File: config.mk
export PLATFORM = asap7
export DESIGN_NAME = robot_wf_ctrl
export DESIGN_NICKNAME = d
export VERILOG_FILES = /design/src/rtl/robot_wf_ctrl.sv
export SDC_FILE = /design/constraint.sdc
export NUM_CORES = 1
export LEC_CHECK = 0
export ABC_AREA = 1
export BUFFER_PORTS_ARGS = -buffer_cell BUFx2_ASAP7_75t_R
export CAP_MARGIN = 20
export CORE_MARGIN = 1
export CORE_UTILIZATION = 60
export CORNER = BC
export CTS_BUF_LIST = BUFx4_ASAP7_75t_R BUFx8_ASAP7_75t_R
export DETAILED_ROUTE_END_ITERATION = 8
export GPL_TIMING_DRIVEN = 1
export PLACE_DENSITY_LB_ADDON = 0.12
export REMOVE_ABC_BUFFERS = 1
export SYNTH_ARGS = -nofsm -noshare
export SYNTH_HDL_FRONTEND = slang
export SYNTH_SLANG_ARGS = --single-unit
File: constraint.sdc
# times in ps, capacitances in fF
create_clock -name clock -period 320 [get_ports clock]
set_input_delay 32 -clock clock [delete_from_list [all_inputs] [get_ports clock]]
set_output_delay 32 -clock clock [all_outputs]
set_load 2 [all_outputs]
File: src/rtl/robot_wf_ctrl.sv
// Wall-following pipe-cleaning robot controller: selectable hand, timed trash removal, move budget.
// Optional stuck detection is built when ROBOT_STUCK_DETECT_EN is defined.
module robot_wf_ctrl #(
  parameter int REMOVE_CYCLES = 3,
  parameter int MOVE_LIMIT    = 0,
  parameter int STUCK_TURNS   = 4,
  parameter int TRASH_W       = 8
) (
  input  logic               clock,
  input  logic               reset,
  input  logic               hand,
  input  logic               head,
  input  logic               side,
  input  logic               under,
  input  logic               barrier,
  output logic               front,
  output logic               turn,
  output logic               turn_dir,
  output logic               remove,
  output logic               done,
  output logic               stuck,
  output logic [TRASH_W-1:0] trash_count
);

  localparam int RW = $clog2(REMOVE_CYCLES + 1);
  localparam int MW = (MOVE_LIMIT > 0) ? $clog2(MOVE_LIMIT + 1) : 1;

  typedef enum logic [1:0] {SEARCH, FOLLOW, REMOVE, STOP} state_t;

  state_t             state_q, state_d;
  logic               ret_q, ret_d;          // 1: REMOVE returns to FOLLOW
  logic               hand_q;
  logic               turned_q, turned_d;
  logic [RW-1:0]      rem_cnt_q, rem_cnt_d;
  logic [MW-1:0]      move_cnt_q, move_cnt_d;
  logic               front_q, front_d, turn_q, turn_d, turn_dir_q, turn_dir_d;
  logic               remove_q, remove_d, done_q, done_d, stuck_q, stuck_d;
  logic [TRASH_W-1:0] trash_q, trash_d;

  state_t             eval_st;
  logic               eval_en, want_front, want_turn, want_dir;

  logic unused_under;
  assign unused_under = under;

`ifdef ROBOT_STUCK_DETECT_EN
  localparam int TW = $clog2(STUCK_TURNS + 1);
  logic [TW-1:0] tcnt_q, tcnt_d, tcnt_base;
`else
  logic unused_stuck_param;
  assign unused_stuck_param = (STUCK_TURNS == 0);
`endif

  always_comb begin
    state_d    = state_q;
    ret_d      = ret_q;
    turned_d   = turned_q;
    rem_cnt_d  = rem_cnt_q;
    move_cnt_d = move_cnt_q;
    front_d    = 1'b0;
    turn_d     = 1'b0;
    turn_dir_d = 1'b0;
    remove_d   = 1'b0;
    done_d     = done_q;
    stuck_d    = stuck_q;
    trash_d    = trash_q;
    eval_en    = 1'b0;
    eval_st    = state_q;
    want_front = 1'b0;
    want_turn  = 1'b0;
    want_dir   = 1'b0;
`ifdef ROBOT_STUCK_DETECT_EN
    tcnt_base  = tcnt_q;
`endif

    case (state_q)
      SEARCH, FOLLOW: eval_en = 1'b1;
      REMOVE: begin
        if (rem_cnt_q == RW'(REMOVE_CYCLES)) begin
          // Removal finished: account for it and decide the next action on this same edge.
          if (trash_q != '1) trash_d = trash_q + TRASH_W'(1);
`ifdef ROBOT_STUCK_DETECT_EN
          tcnt_base = '0;
`endif
          eval_en = 1'b1;
          eval_st = ret_q ? FOLLOW : SEARCH;
          state_d = eval_st;
        end else begin
          remove_d  = 1'b1;
          rem_cnt_d = rem_cnt_q + RW'(1);
        end
      end
      STOP: begin
        if (MOVE_LIMIT != 0 && move_cnt_q == MW'(MOVE_LIMIT)) done_d = 1'b1;
      end
      default: state_d = SEARCH;
    endcase

    if (eval_en) begin
      if (barrier && !head) begin
        state_d   = REMOVE;
        ret_d     = (eval_st == FOLLOW);
        remove_d  = 1'b1;
        rem_cnt_d = RW'(1);
      end else if (eval_st == SEARCH && !side) begin
        if (!head) begin
          want_front = 1'b1;
        end else begin
          want_turn = 1'b1;
          want_dir  = !hand_q;
          turned_d  = 1'b0;
          state_d   = FOLLOW;
        end
      end else begin
        state_d = FOLLOW;
        if (!side && !turned_q) begin
          want_turn = 1'b1;
          want_dir  = hand_q;
          turned_d  = 1'b1;
        end else if (!head) begin
          want_front = 1'b1;
          turned_d   = 1'b0;
        end else begin
          want_turn = 1'b1;
          want_dir  = !hand_q;
          turned_d  = 1'b0;
        end
      end
    end

`ifdef ROBOT_STUCK_DETECT_EN
    tcnt_d = tcnt_base;
`endif
    if (want_front) begin
      front_d    = 1'b1;
      move_cnt_d = move_cnt_q + MW'(1);
`ifdef ROBOT_STUCK_DETECT_EN
      tcnt_d     = '0;
`endif
      if (MOVE_LIMIT != 0 && move_cnt_d == MW'(MOVE_LIMIT)) state_d = STOP;
    end
    if (want_turn) begin
`ifdef ROBOT_STUCK_DETECT_EN
      if (tcnt_base == TW'(STUCK_TURNS)) begin
        state_d = STOP;
        stuck_d = 1'b1;
      end else begin
        turn_d     = 1'b1;
        turn_dir_d = want_dir;
        tcnt_d     = tcnt_base + TW'(1);
      end
`else
      turn_d     = 1'b1;
      turn_dir_d = want_dir;
`endif
    end
  end

  always_ff @(posedge clock) begin
    if (reset) begin
      state_q    <= SEARCH;
      ret_q      <= 1'b0;
      hand_q     <= hand;
      turned_q   <= 1'b0;
      rem_cnt_q  <= '0;
      move_cnt_q <= '0;
      front_q    <= 1'b0;
      turn_q     <= 1'b0;
      turn_dir_q <= 1'b0;
      remove_q   <= 1'b0;
      done_q     <= 1'b0;
      stuck_q    <= 1'b0;
      trash_q    <= '0;
`ifdef ROBOT_STUCK_DETECT_EN
      tcnt_q     <= '0;
`endif
    end else begin
      state_q    <= state_d;
      ret_q      <= ret_d;
      turned_q   <= turned_d;
      rem_cnt_q  <= rem_cnt_d;
      move_cnt_q <= move_cnt_d;
      front_q    <= front_d;
      turn_q     <= turn_d;
      turn_dir_q <= turn_dir_d;
      remove_q   <= remove_d;
      done_q     <= done_d;
      stuck_q    <= stuck_d;
      trash_q    <= trash_d;
`ifdef ROBOT_STUCK_DETECT_EN
      tcnt_q     <= tcnt_d;
`endif
    end
  end

  assign front       = front_q;
  assign turn        = turn_q;
  assign turn_dir    = turn_dir_q;
  assign remove      = remove_q;
  assign done        = done_q;
  assign stuck       = stuck_q;
  assign trash_count = trash_q;

endmodule

# Word level (Yosys, flattened, before mapping)
# Index checks and enable logic that the tools add are counted.
# op_classes
bitwise_logic	3
eq_ne	6
muxes	35
n_addsub	2
reduce_logical	14
# op_table
cell	count
1-bit two-way mux	24
2-bit two-way mux	10
8-bit by 1-bit adder with 8-bit output (second input constant)	1
8-bit inequality test (second input constant)	1
3-bit AND reduction	2
2-bit by 1-bit == test with 1-bit output (second input constant)	2
2-bit == test (second input constant)	2
1-bit logical NOT	4
2-bit logical NOT	2
4-bit OR reduction	1
1-bit logical AND	3
1-bit inverter	3
2-bit by 1-bit adder with 2-bit output (second input constant)	1
2-bit inequality test (second input constant)	1
1-bit case mux with 2 select lines	1
2-bit AND reduction	1
2-bit OR reduction	1
# totals
out_inout_bits	14
regBits	19
in_bits	7
wordCells	70

# Logic depth before layout (Yosys ltp)
# Gate-level depths: netlist (run 1).
# logic_depth
ltp_word	10
depth_mapped	9
ltp_nobuf	8

# Worst setup path after synthesis (run 1)
# No wires, ideal clock.
# synth_timing
kind	reg2reg
start	reg state_q[0]
end	reg turn_dir_q, in the netlist turn_dir
path_slack_ps	155.7
stages_incl_launch_ff	9
t_required_ps	309.7
period_less_slack_ps	164.3
n_path_buf	0
setup_time_ps	10.3
t_arrival_ps	154.0
cell_sequence	DFFHQNx1 INVx2 NOR2x2 NAND2x2 OA21x2 NAND2x2 NAND2x1 XOR2x1 NOR2x2
# synth_via
elab_chain_cells	9
word_cells_on_any_way	16
classes_between	eq/ne: 2; mux: 7; bitwise: 2; reduce/logical: 5
# synth_lines
item	line_no	text
start: declaration	30	state_t state_q, state_d;
start signal: assignment	178	state_q <= state_d;
2-bit == test / 2-bit two-way mux (equally long branches)	76, 79	
2-bit two-way mux	76	case (state_q)
2-bit logical NOT	105	end else if (eval_st == SEARCH && !side) begin
1-bit logical AND	105	
1-bit two-way mux	105	
1-bit two-way mux	100	if (barrier && !head) begin
1-bit two-way mux	99	if (eval_en) begin
1-bit inverter (no source line)	-	
4-bit OR reduction (no source line)	-	
end signal: assignment	185	turn_dir_q <= turn_dir_d;
end: declaration	36	logic front_q, front_d, turn_q, turn_d, turn_dir_q, turn_dir_d;
# Several ways; a longest one is shown, not always the timed one.
# A chain may end at the register's enable or synchronous reset.

# Final worst setup path (run 1)
# layout_timing
start	reg trash_q[0], in the netlist trash_count[0]
end	reg trash_q[5], in the netlist trash_count[5]
# layout_via
elab_chain_cells	2
word_cells_on_any_way	3
classes_between	add/sub: 1; eq/ne: 1; reduce/logical: 1
# layout_lines
item	line_no	text
start: declaration	38	logic [TRASH_W-1:0] trash_q, trash_d;
start signal: assignment	189	trash_q <= trash_d;
branches (longest 2 deep; another with 8-bit by 1-bit adder with 8-bit output)	-	
# Parallel ways; which one is timed is not known.

==> results.sh, run 1 <==
export IMPL_relSlewSlack_pct=78.1
export IMPL_min_path_cells=2
export IMPL_finalClockSkew_ps=2.00
export IMPL_finalHoldViolCount=0
export IMPL_worstMarginPinSlew_ps=70.1
export IMPL_antenna_cells=0
export IMPL_die_area_um2=50.0
export IMPL_p_leak_nw=9.83
export IMPL_ir_drop_mv=4.42
export IMPL_drc=0
export IMPL_htreeDepth=1
export IMPL_worstSkewPairLatency_ps=38
export IMPL_cts_tree="done"
export IMPL_cts_clk_slew_worst_paths_ps=15
export IMPL_finalSetupViolations=0
export IMPL_cp_arrival_ps=201
export IMPL_maxSlewViolCount=0
export IMPL_max_cap_violations=0
export IMPL_port_buffers=17
export IMPL_drive_gt1_share_pct=32.6
export IMPL_timing_rr_start="trash_count[0]$_SDFFE_PP0P_"
export IMPL_fin_setup_tns_ps=0
export IMPL_detail_route_antenna_nets=0
export IMPL_cts_sinks=19
export IMPL_cts_path_max_buffers=2
export IMPL_die_w_um=7.07
export IMPL_syn_cell_area_um2=15.4
export IMPL_holdCritPathClass="in -> reg"
export IMPL_grt_max_degree=11
export IMPL_hold_ws_ps=5.53
export IMPL_ys_warn_count=1
export IMPL_seq_area_frac_synth_pct=36.0
export IMPL_rsz0062_at_grt="false"
export IMPL_synth_top_cell_by_area="DFFHQNx1"
export IMPL_synth_seq_cells=19
export IMPL_rows=18
export IMPL_min_period_over_period_pct=53.1
export IMPL_hold_buffers=0
export IMPL_synth_cells=120
export IMPL_synth_top_area_share_pct=36.0
export IMPL_synth_area_leaders="DFFHQNx1, NOR2x1, AOI21x1, NAND2x1, OAI21x1"
export IMPL_hold_end="hand_q$_DFFE_PP_"
export IMPL_initial_utilization_pct=63.1
export IMPL_reg2reg_slack_ps=150
export IMPL_crit_reg2reg_capture="trash_count[5]$_SDFFE_PP0P_"
export IMPL_grt_usage_pct=5.69
export IMPL_vias_per_cell=5.29
export IMPL_cp_start_kind="flop"
export IMPL_fmax_ghz=5.88
export IMPL_via_count=921
export IMPL_ctsResizeCount=0
export IMPL_path_class="reg -> reg"
export IMPL_cts_root_buf="BUFx4"
export IMPL_required_ps=351
export IMPL_setup_worst_path_end_class="flop"
export IMPL_cts_buffers=3
export IMPL_io_pins=21
export IMPL_post_dp_hpwl_um=172
export IMPL_gp_congestion=0.492
export IMPL_seq_area_um2=5.54
export IMPL_path_max_fanout=5
export IMPL_grt_pass1_wl_um=368
export IMPL_postCtsSetupRepairBufs=0
export IMPL_grt_overflow=0
export IMPL_min_from="hand"
export IMPL_multi_input_comb_area_um2=8.38
export IMPL_first_pass_iters=2
export IMPL_critPathLaunch="trash_count[0]$_SDFFE_PP0P_"
export IMPL_postSynthAreaPerCell_um2=0.128
export IMPL_drtIter0Drc=3
export IMPL_area_growth_pct=15.4
export IMPL_routed_wirelength_um=203
export IMPL_fill_cells=130
export IMPL_wl_per_cell_um=1.17
export IMPL_die_h_um=7.07
export IMPL_status="finished clean"
export IMPL_final_nets=146
export IMPL_ys_types=23
export IMPL_power_density_mw_per_mm2=10200
export IMPL_rr_worst_depth=8
export IMPL_fp_coreArea_um2=24.4
export IMPL_first_global_vias=946
export IMPL_period_minus_slack_ps=170
[synth_stat cells, drive strengths merged]
cell / number
AND3: 2
NAND3: 3
XOR2: 5
TIELO: 1
NAND2: 14
INV: 23
AOI21: 10
AO21: 5
AOI211: 1
NOR3: 2
OA21: 3
BUF: 4
NOR2: 20
OAI21: 7
AND2: 1
DFFHQN: 19
[where the power goes]
part | leakage, nW | internal (mW) | switching (mW)
Sequential | 3.09 | 0.0945 | 0.00348
Clock | 0.304 | 0.0299 | 0.0270
Combinational | 6.43 | 0.0110 | 0.0162
[final cells by class]
| cell class | instances | share of cell area (%) |
|---|---|---|
| Timing Repair Buffer | 17 | 6.97 |
| Multi-Input combinational cell | 73 | 47.1 |
| Inverter | 23 | 6.07 |
| Tie cell | 2 | 0.492 |
| Clock buffer | 4 | 2.30 |
| Tap cell | 36 | 5.90 |
| Sequential cell | 19 | 31.1 |
[state kept, by name (all words and copies together) (netlist names)]
name / flops
trash_count: 8
rem_cnt_q: 2
state_q: 2
front: 1
hand_q: 1
remove: 1
ret_q: 1
turn: 1
turn_dir: 1
turned_q: 1
[routing by layer]
layer / vias up / wire [um] / GRT usage [%]
M6: 0 / 0 / 0
M3: 27 / 104 / 12.1
M2: 486 / 79 / 11.1
M5: 0 / 7 / 2.39
M1: 396 / - / -
M7: - / 0 / 0
M4: 12 / 12 / 2.17
[stage by stage]
step	setup slack [ps]	total power [mW]	util (%)	cells	cell area (um^2)
floorplan	154	0.123	-	117	15.1
global placement	147	0.128	71.2	170	17.4
detailed placement	146	0.129	71.2	170	17.4
CTS	148	0.183	72.9	174	17.8
global route	142	0.188	72.9	174	17.8
finish	150	0.182	72.9	174	17.8
[cell families (layout without fill, tap and decap cells)]
family / after synthesis / count (layout) / share of synthesized area [%]
AO/OA/AOI/OAI: 26 / 26 / 19.0
XOR/XNOR: 5 / 5 / 5.30
buffers and inverters: 27 / 44 / 9.37
flip-flops: 19 / 19 / 36.0
other: 1 / 2 / 0.284
AND/OR/NAND/NOR: 42 / 42 / 30.1
[worst max-delay path by stage]
stage,endpoint
after floorplan,trash_count[5]$_SDFFE_PP0P_
after CTS,trash_count[4]$_SDFFE_PP0P_
final,trash_count[5]$_SDFFE_PP0P_
after global routing,trash_count[4]$_SDFFE_PP0P_
after detailed placement,trash_count[4]$_SDFFE_PP0P_
after global placement,trash_count[0]$_SDFFE_PP0P_
[worst max-delay path, cell delays in order (launching register included)]
cell	delay, ps
DFFHQNx1	57
NOR2x2	20
NAND3x2	16
NOR2x2	14
NAND2x1	12
AOI211x1	13
INVx1	13
NAND2x1	8
NOR2x1	9
[placed cells by master, fill, tap and decap left out, drive strengths merged]
cell type	n
AOI21	10
OA21	3
AND3	2
AND2	1
DFFHQN	19
NAND2	14
AOI211	1
NOR2	20
BUF	21
NAND3	3
TIELO	2
OAI21	7
AO21	5
INV	23
NOR3	2
XOR2	5
Power figures use the tool's default switching activity.
==> inputs of run 2 (changes only) <==
--- a/config.mk
+++ b/config.mk
@@ -9,7 +9,7 @@
 export BUFFER_PORTS_ARGS = -buffer_cell BUFx2_ASAP7_75t_R
 export CAP_MARGIN = 20
 export CORE_MARGIN = 1
-export CORE_UTILIZATION = 60
+export CORE_UTILIZATION = 57
 export CORNER = BC
 export CTS_BUF_LIST = BUFx4_ASAP7_75t_R BUFx8_ASAP7_75t_R
 export DETAILED_ROUTE_END_ITERATION = 8
==> constraint.sdc (replaced) <==
# times in ps, capacitances in fF
create_clock -name clock -period 170 [get_ports clock]
set_input_delay 17 -clock clock [delete_from_list [all_inputs] [get_ports clock]]
set_output_delay 17 -clock clock [all_outputs]
set_load 2 [all_outputs]
==> run 2 against run 1 <==
Die area rose by 3.7%. Non-clock buffer count rose by 11. Clock-buffer cell count did not move. Clock skew fell by 0.46 ps. Critical endpoint is now trash_count[2]$_SDFFE_PP0P_. Critical path type unchanged. Power rose by 91%. Critical path depth fell by 2. Via count rose by 4.2%. Cell count rose by 6.3%. Combinational power rose by 110%. Maximum frequency rose by 4.8%. Register-to-register slack got worse by 140 ps. Largest power group unchanged. Sequential share of layout area fell by 1.5 points.
==> results.sh, run 2 (synthesis gave the netlist of run 1 again) <==
export IMPL_total_power_mw=0.348
export IMPL_period_minus_slack_ps=162
export IMPL_cts_buffers=3
export IMPL_post_dp_hpwl_um=186
export IMPL_detail_route_antenna_nets=0
export IMPL_p_leak_nw=11.2
export IMPL_cp_num_buf_inv=0
export IMPL_multi_input_comb_area_um2=8.38
export IMPL_cts_sinks=19
export IMPL_fmax_ghz=6.16
export IMPL_worstMarginPinSlew_ps=68.5
export IMPL_die_w_um=7.20
export IMPL_final_nets=157
export IMPL_finalClockSkew_ps=1.54
export IMPL_max_cap_violations=0
export IMPL_stdcell_area_um2=18.7
export IMPL_grt_overflow=0
export IMPL_status="finished clean"
export IMPL_vias_per_cell=5.19
export IMPL_drt_m2_wl_um=84
export IMPL_post_place_ws_ps=1.23
export IMPL_crit_chain="NOR3x1 > NAND3x1 > NOR3x1 > AOI21x1 > NAND2x1 > AOI21x1"
export IMPL_gp_congestion=0.500
export IMPL_grt_usage_pct=5.68
export IMPL_cts_tree="done"
export IMPL_relSlewSlack_pct=78.6
export IMPL_io_pins=21
export IMPL_maxSlewViolCount=0
export IMPL_fp_coreArea_um2=24.9
export IMPL_cts_path_max_buffers=2
export IMPL_finalSetupViolations=0
export IMPL_cts_clk_slew_worst_paths_ps=16
export IMPL_seq_area_um2=5.55
export IMPL_drive_gt1_share_pct=38.3
export IMPL_final_cell_mix="INVx1, DFFHQNx1, BUFx2, NOR2x1, NAND2x1"
export IMPL_setup_slack_ps=7.77
export IMPL_largest_reg_flops=8
export IMPL_first_global_vias=966
export IMPL_min_period_over_period_pct=95.4
export IMPL_holdCritPathClass="in -> reg"
export IMPL_die_h_um=7.20
export IMPL_die_area_um2=51.8
export IMPL_cts_root_buf="BUFx4"
export IMPL_antenna_cells=0
export IMPL_drc=0
export IMPL_finalHoldViolCount=0
export IMPL_fill_cells=134
export IMPL_reg2reg_slack_ps=8
export IMPL_via_count=960
export IMPL_path_delay_family="simple AND/OR/NAND/NOR gates"
export IMPL_cp_arrival_ps=192
export IMPL_first_pass_iters=2
export IMPL_max_stage_delay_ps=52
export IMPL_setup_worst_path_end_class="flop"
export IMPL_drtIter0Drc=9
export IMPL_path_max_fanout=6
export IMPL_rsz0062_at_grt="false"
export IMPL_power_density_mw_per_mm2=18500
export IMPL_grt_max_degree=11
export IMPL_m4_length_um=16
export IMPL_final_cells=185
export IMPL_ir_drop_mv=9.08
export IMPL_area_growth_pct=21.7
export IMPL_rows=18
export IMPL_required_ps=200
export IMPL_grt_pass1_wl_um=373
export IMPL_htreeDepth=1
export IMPL_routed_wirelength_um=217
export IMPL_dp_cells=180
export IMPL_crit_slowest_cell="DFFHQNx2"
export IMPL_cp_start_kind="flop"
export IMPL_wl_per_cell_um=1.17
export IMPL_place_area_um2=18.3
export IMPL_port_buffers=17
export IMPL_postCtsSetupRepairBufs=0
export IMPL_routed_top_layer="M5"
export IMPL_worstSkewPairLatency_ps=38
export IMPL_fin_setup_tns_ps=0
export IMPL_dr_wl_m3_um=106
export IMPL_initial_utilization_pct=61.8
export IMPL_path_class="reg -> reg"
[run 2: worst register-to-register path, stage by stage (launching register included)]
cell      delay, ps
DFFHQNx2         52
NOR3x1           20
NAND3x1          15
NOR3x1           14
AOI21x1          28
NAND2x1          14
AOI21x1          11
[run 2: final cells by class]
cell class	instances	area share, %
multi-input combinational	73	44.7
tie	2	0.467
tap	36	5.60
timing repair buffer	28	11.7
sequential	19	29.6
clock buffer	4	2.18
inverter	23	5.75
[run 2: metal layers]
metal | vias to the layer above | track usage, %
M1 | 418 | -
M3 | 33 | 11.8
M7 | - | 0
M5 | 0 | 2.68
M6 | 0 | 0
M2 | 495 | 11.1
M4 | 14 | 2.05
[run 2: repair_timing]
item | 4_1_cts | 5_1_grt
gates resized for setup | 0 | 1
hold endpoints to repair | 1 | 0
setup endpoints to repair | 0 | 5
hold buffers | 1 | 0
[run 2: final timing paths]
check,from,endpoint,cells past startpoint
setup reg to reg,trash_count[1]$_SDFFE_PP0P_,trash_count[2]$_SDFFE_PP0P_,6
hold / removal,hand,hand_q$_DFFE_PP_,3
hold reg to reg,trash_count[7]$_SDFFE_PP0P_,trash_count[7]$_SDFFE_PP0P_,1
setup / recovery,trash_count[1]$_SDFFE_PP0P_,trash_count[2]$_SDFFE_PP0P_,6
[run 2: per-stage QoR]
stage / util [%] / hold WS (ps)
3_5_place_dp: 73.2 / 31.8
6_report: 75.2 / 1.97
4_1_cts: 75.1 / 2.00
2_1_floorplan: - / 11.7
5_1_grt: 75.2 / 1.44
3_3_place_gp: 73.2 / 31.6
[run 2: where the power goes]
part           internal [mW]  total [mW]  leakage (nW)  switching, mW
sequential             0.178       0.183          3.14        0.00514
clock                 0.0563       0.108         0.304         0.0515
combinational         0.0241      0.0570          7.71         0.0328
==> inputs of run 3 (changes only) <==
--- a/config.mk
+++ b/config.mk
@@ -8,7 +8,7 @@
 export ABC_AREA = 1
 export BUFFER_PORTS_ARGS = -buffer_cell BUFx2_ASAP7_75t_R
 export CAP_MARGIN = 20
-export CORE_MARGIN = 1
+export CORE_MARGIN = 2.5
 export CORE_UTILIZATION = 57
 export CORNER = BC
 export CTS_BUF_LIST = BUFx4_ASAP7_75t_R BUFx8_ASAP7_75t_R
@@ -19,3 +19,4 @@
 export SYNTH_ARGS = -nofsm -noshare
 export SYNTH_HDL_FRONTEND = slang
 export SYNTH_SLANG_ARGS = --single-unit
+export TNS_END_PERCENT = 100
==> constraint.sdc (replaced) <==
# times in ps, capacitances in fF
create_clock -name clock -period 150 [get_ports clock]
set_input_delay 15 -clock clock [delete_from_list [all_inputs] [get_ports clock]]
set_output_delay 15 -clock clock [all_outputs]
set_load 2 [all_outputs]
==> run 3 against run 2 <==
The flow now finishes with violations (setup timing). Register-to-register slack worse by 11 ps. Cell count is 9.7% higher. Clock power is 5% higher. Worst hold slack worse by 1.7 ps. Via count is 10% higher. Maximum frequency is 5.7% higher. Final area is 9.2% higher. Non-clock buffer count is 18 higher. First-iteration DRC count is 78% lower. Sequential share of layout area is 2.4 points lower. Largest cell class unchanged. Highest routed layer unchanged.
==> results.sh, run 3 (synthesis gave the netlist of run 1 again) <==
export IMPL_wl_per_cell_um=1.33
export IMPL_relSlewSlack_pct=78.3
export IMPL_final_nets=175
export IMPL_path_max_fanout=5
export IMPL_p_leak_nw=13.3
export IMPL_worstMarginPinSlew_ps=69.4
export IMPL_drive_gt1_share_pct=47.3
export IMPL_cts_clk_slew_worst_paths_ps=17
export IMPL_reg2reg_slack_ps=-3
export IMPL_drtIter0Drc=2
export IMPL_port_buffers=17
export IMPL_violations="setup timing"
export IMPL_gp_congestion=0.485
export IMPL_crit_chain="NOR2x2 > NAND3x2 > NOR2x2 > NAND3x1 > OAI21x1 > NAND2x1 > AOI21x1"
export IMPL_cpMostUsedCell="NOR2x2"
export IMPL_die_area_um2=104
export IMPL_final_cell_mix="BUFx3, BUFx2, INVx1, DFFHQNx1, NOR2x1"
export IMPL_cts_path_max_buffers=2
export IMPL_rows=18
export IMPL_antenna_cells=0
export IMPL_hold_end="trash_count[7]$_SDFFE_PP0P_"
export IMPL_critPathLaunch="trash_count[1]$_SDFFE_PP0P_"
export IMPL_grt_usage_pct=3.45
export IMPL_initial_utilization_pct=61.8
export IMPL_fp_coreArea_um2=24.9
export IMPL_min_path_cells=3
export IMPL_cts_buffers=3
export IMPL_cts_sinks=19
export IMPL_crit_slowest_cell="DFFHQNx2"
export IMPL_period_minus_slack_ps=153
export IMPL_path_class="reg -> reg"
export IMPL_crit_reg2reg_capture="trash_count[3]$_SDFFE_PP0P_"
export IMPL_setup_slack_ps=-3.44
export IMPL_grt_overflow=0
export IMPL_min_period_over_period_pct=102
export IMPL_cp_start_kind="flop"
export IMPL_hold_ws_ps=0.282
export IMPL_cts_root_buf="BUFx4"
export IMPL_path_delay_family="simple AND/OR/NAND/NOR gates"
export IMPL_routed_wirelength_um=271
export IMPL_timing_rr_start="trash_count[1]$_SDFFE_PP0P_"
export IMPL_post_place_ws_ps=-17.3
export IMPL_worstSkewPairLatency_ps=39
export IMPL_fill_cells=127
export IMPL_max_stage_delay_ps=52
export IMPL_cp_arrival_ps=184
export IMPL_die_w_um=10.2
export IMPL_via_count=1057
export IMPL_final_cells=203
export IMPL_detail_route_antenna_nets=0
export IMPL_fin_util_pct=82.1
export IMPL_power_density_mw_per_mm2=19300
export IMPL_setup_worst_path_end_class="flop"
export IMPL_largest_reg_flops=8
export IMPL_drc=0
export IMPL_finalHoldViolCount=0
export IMPL_cp_num_buf_inv=0
export IMPL_htreeDepth=1
export IMPL_grt_max_degree=12
export IMPL_ir_drop_mv=12.2
export IMPL_die_h_um=10.2
export IMPL_required_ps=181
export IMPL_rsz0062_at_grt="true"
export IMPL_grt_pass1_wl_um=448
export IMPL_rr_worst_depth=7
export IMPL_fmax_ghz=6.52
export IMPL_post_dp_hpwl_um=225
export IMPL_cts_tree="done"
export IMPL_first_global_vias=1025
export IMPL_dp_cells=192
export IMPL_maxSlewViolCount=0
export IMPL_finalSetupViolations=7
export IMPL_final_common_cell="BUFx3"
export IMPL_total_power_mw=0.395
export IMPL_io_pins=21
export IMPL_status="finished, violations left"
export IMPL_vias_per_cell=5.21
export IMPL_min_from="reset"
export IMPL_finalClockSkew_ps=1.96
export IMPL_first_pass_iters=2
export IMPL_holdCritPathClass="in -> reg"
export IMPL_area_growth_pct=32.8
export IMPL_max_cap_violations=0
==> run 3: layout make-up <==
class / instances / area (um^2) / area share, %
clock inverter: 1 / 0.0583 / 0.285
clock buffer: 3 / 0.306 / 1.50
tie: 2 / 0.0875 / 0.427
timing repair buffer: 46 / 3.81 / 18.6
multi-input combinational: 73 / 8.50 / 41.5
inverter: 23 / 1.09 / 5.34
sequential: 19 / 5.57 / 27.2
tap: 36 / 1.05 / 5.13
==> run 3: worst reg2reg max path, delay by kind of cell (launching register included) <==
kind,cells,stage delay (ps)
simple gates,5,61
flops,1,52
compound gates,2,33
==> run 3: routing by layer <==
layer	up-vias	routed length [um]	GRT usage, %	part of all wire (%)
M7	-	0	0	0
M6	0	0	0	0
M5	0	13	1.49	4.8
M4	14	27	2.23	10
M3	39	128	6.61	47
M2	549	102	6.58	38
M1	455	-	-	-
==> run 3: worst max-delay path by stage <==
stage | to | depth (start not counted) | slack [ps]
final | trash_count[3]$_SDFFE_PP0P_ | 7 | -3
after global routing | trash_count[4]$_SDFFE_PP0P_ | 7 | -11
after CTS | trash_count[4]$_SDFFE_PP0P_ | 6 | -9
after detailed placement | trash_count[0]$_SDFFE_PP0P_ | 6 | -17
after global placement | trash_count[1]$_SDFFE_PP0P_ | 6 | -15
after floorplan | trash_count[5]$_SDFFE_PP0P_ | 8 | -16
==> run 3: what timing repair did <==
action | in CTS | in global routing
endpoints found under the hold margin | 2 | 0
hold buffers | 3 | 0
setup endpoints to repair | 10 | 12
pin swaps | 5 | 14
setup buffers | 2 | 2
gates resized for setup | 2 | 4
==> run 3: power by group <==
part | switching [mW] | leakage, nW | internal (mW)
clock | 0.0623 | 0.261 | 0.0503
combinational | 0.0407 | 9.85 | 0.0353
sequential | 0.00555 | 3.18 | 0.201
==> run 3: per-stage QoR <==
stage	cell area [um^2]	TNS [ps]
floorplan	15.1	-120
global placement	19.3	-101
detailed placement	19.3	-124
CTS	20.1	-50.1
global route	20.5	-70.2
finish	20.5	-17.2
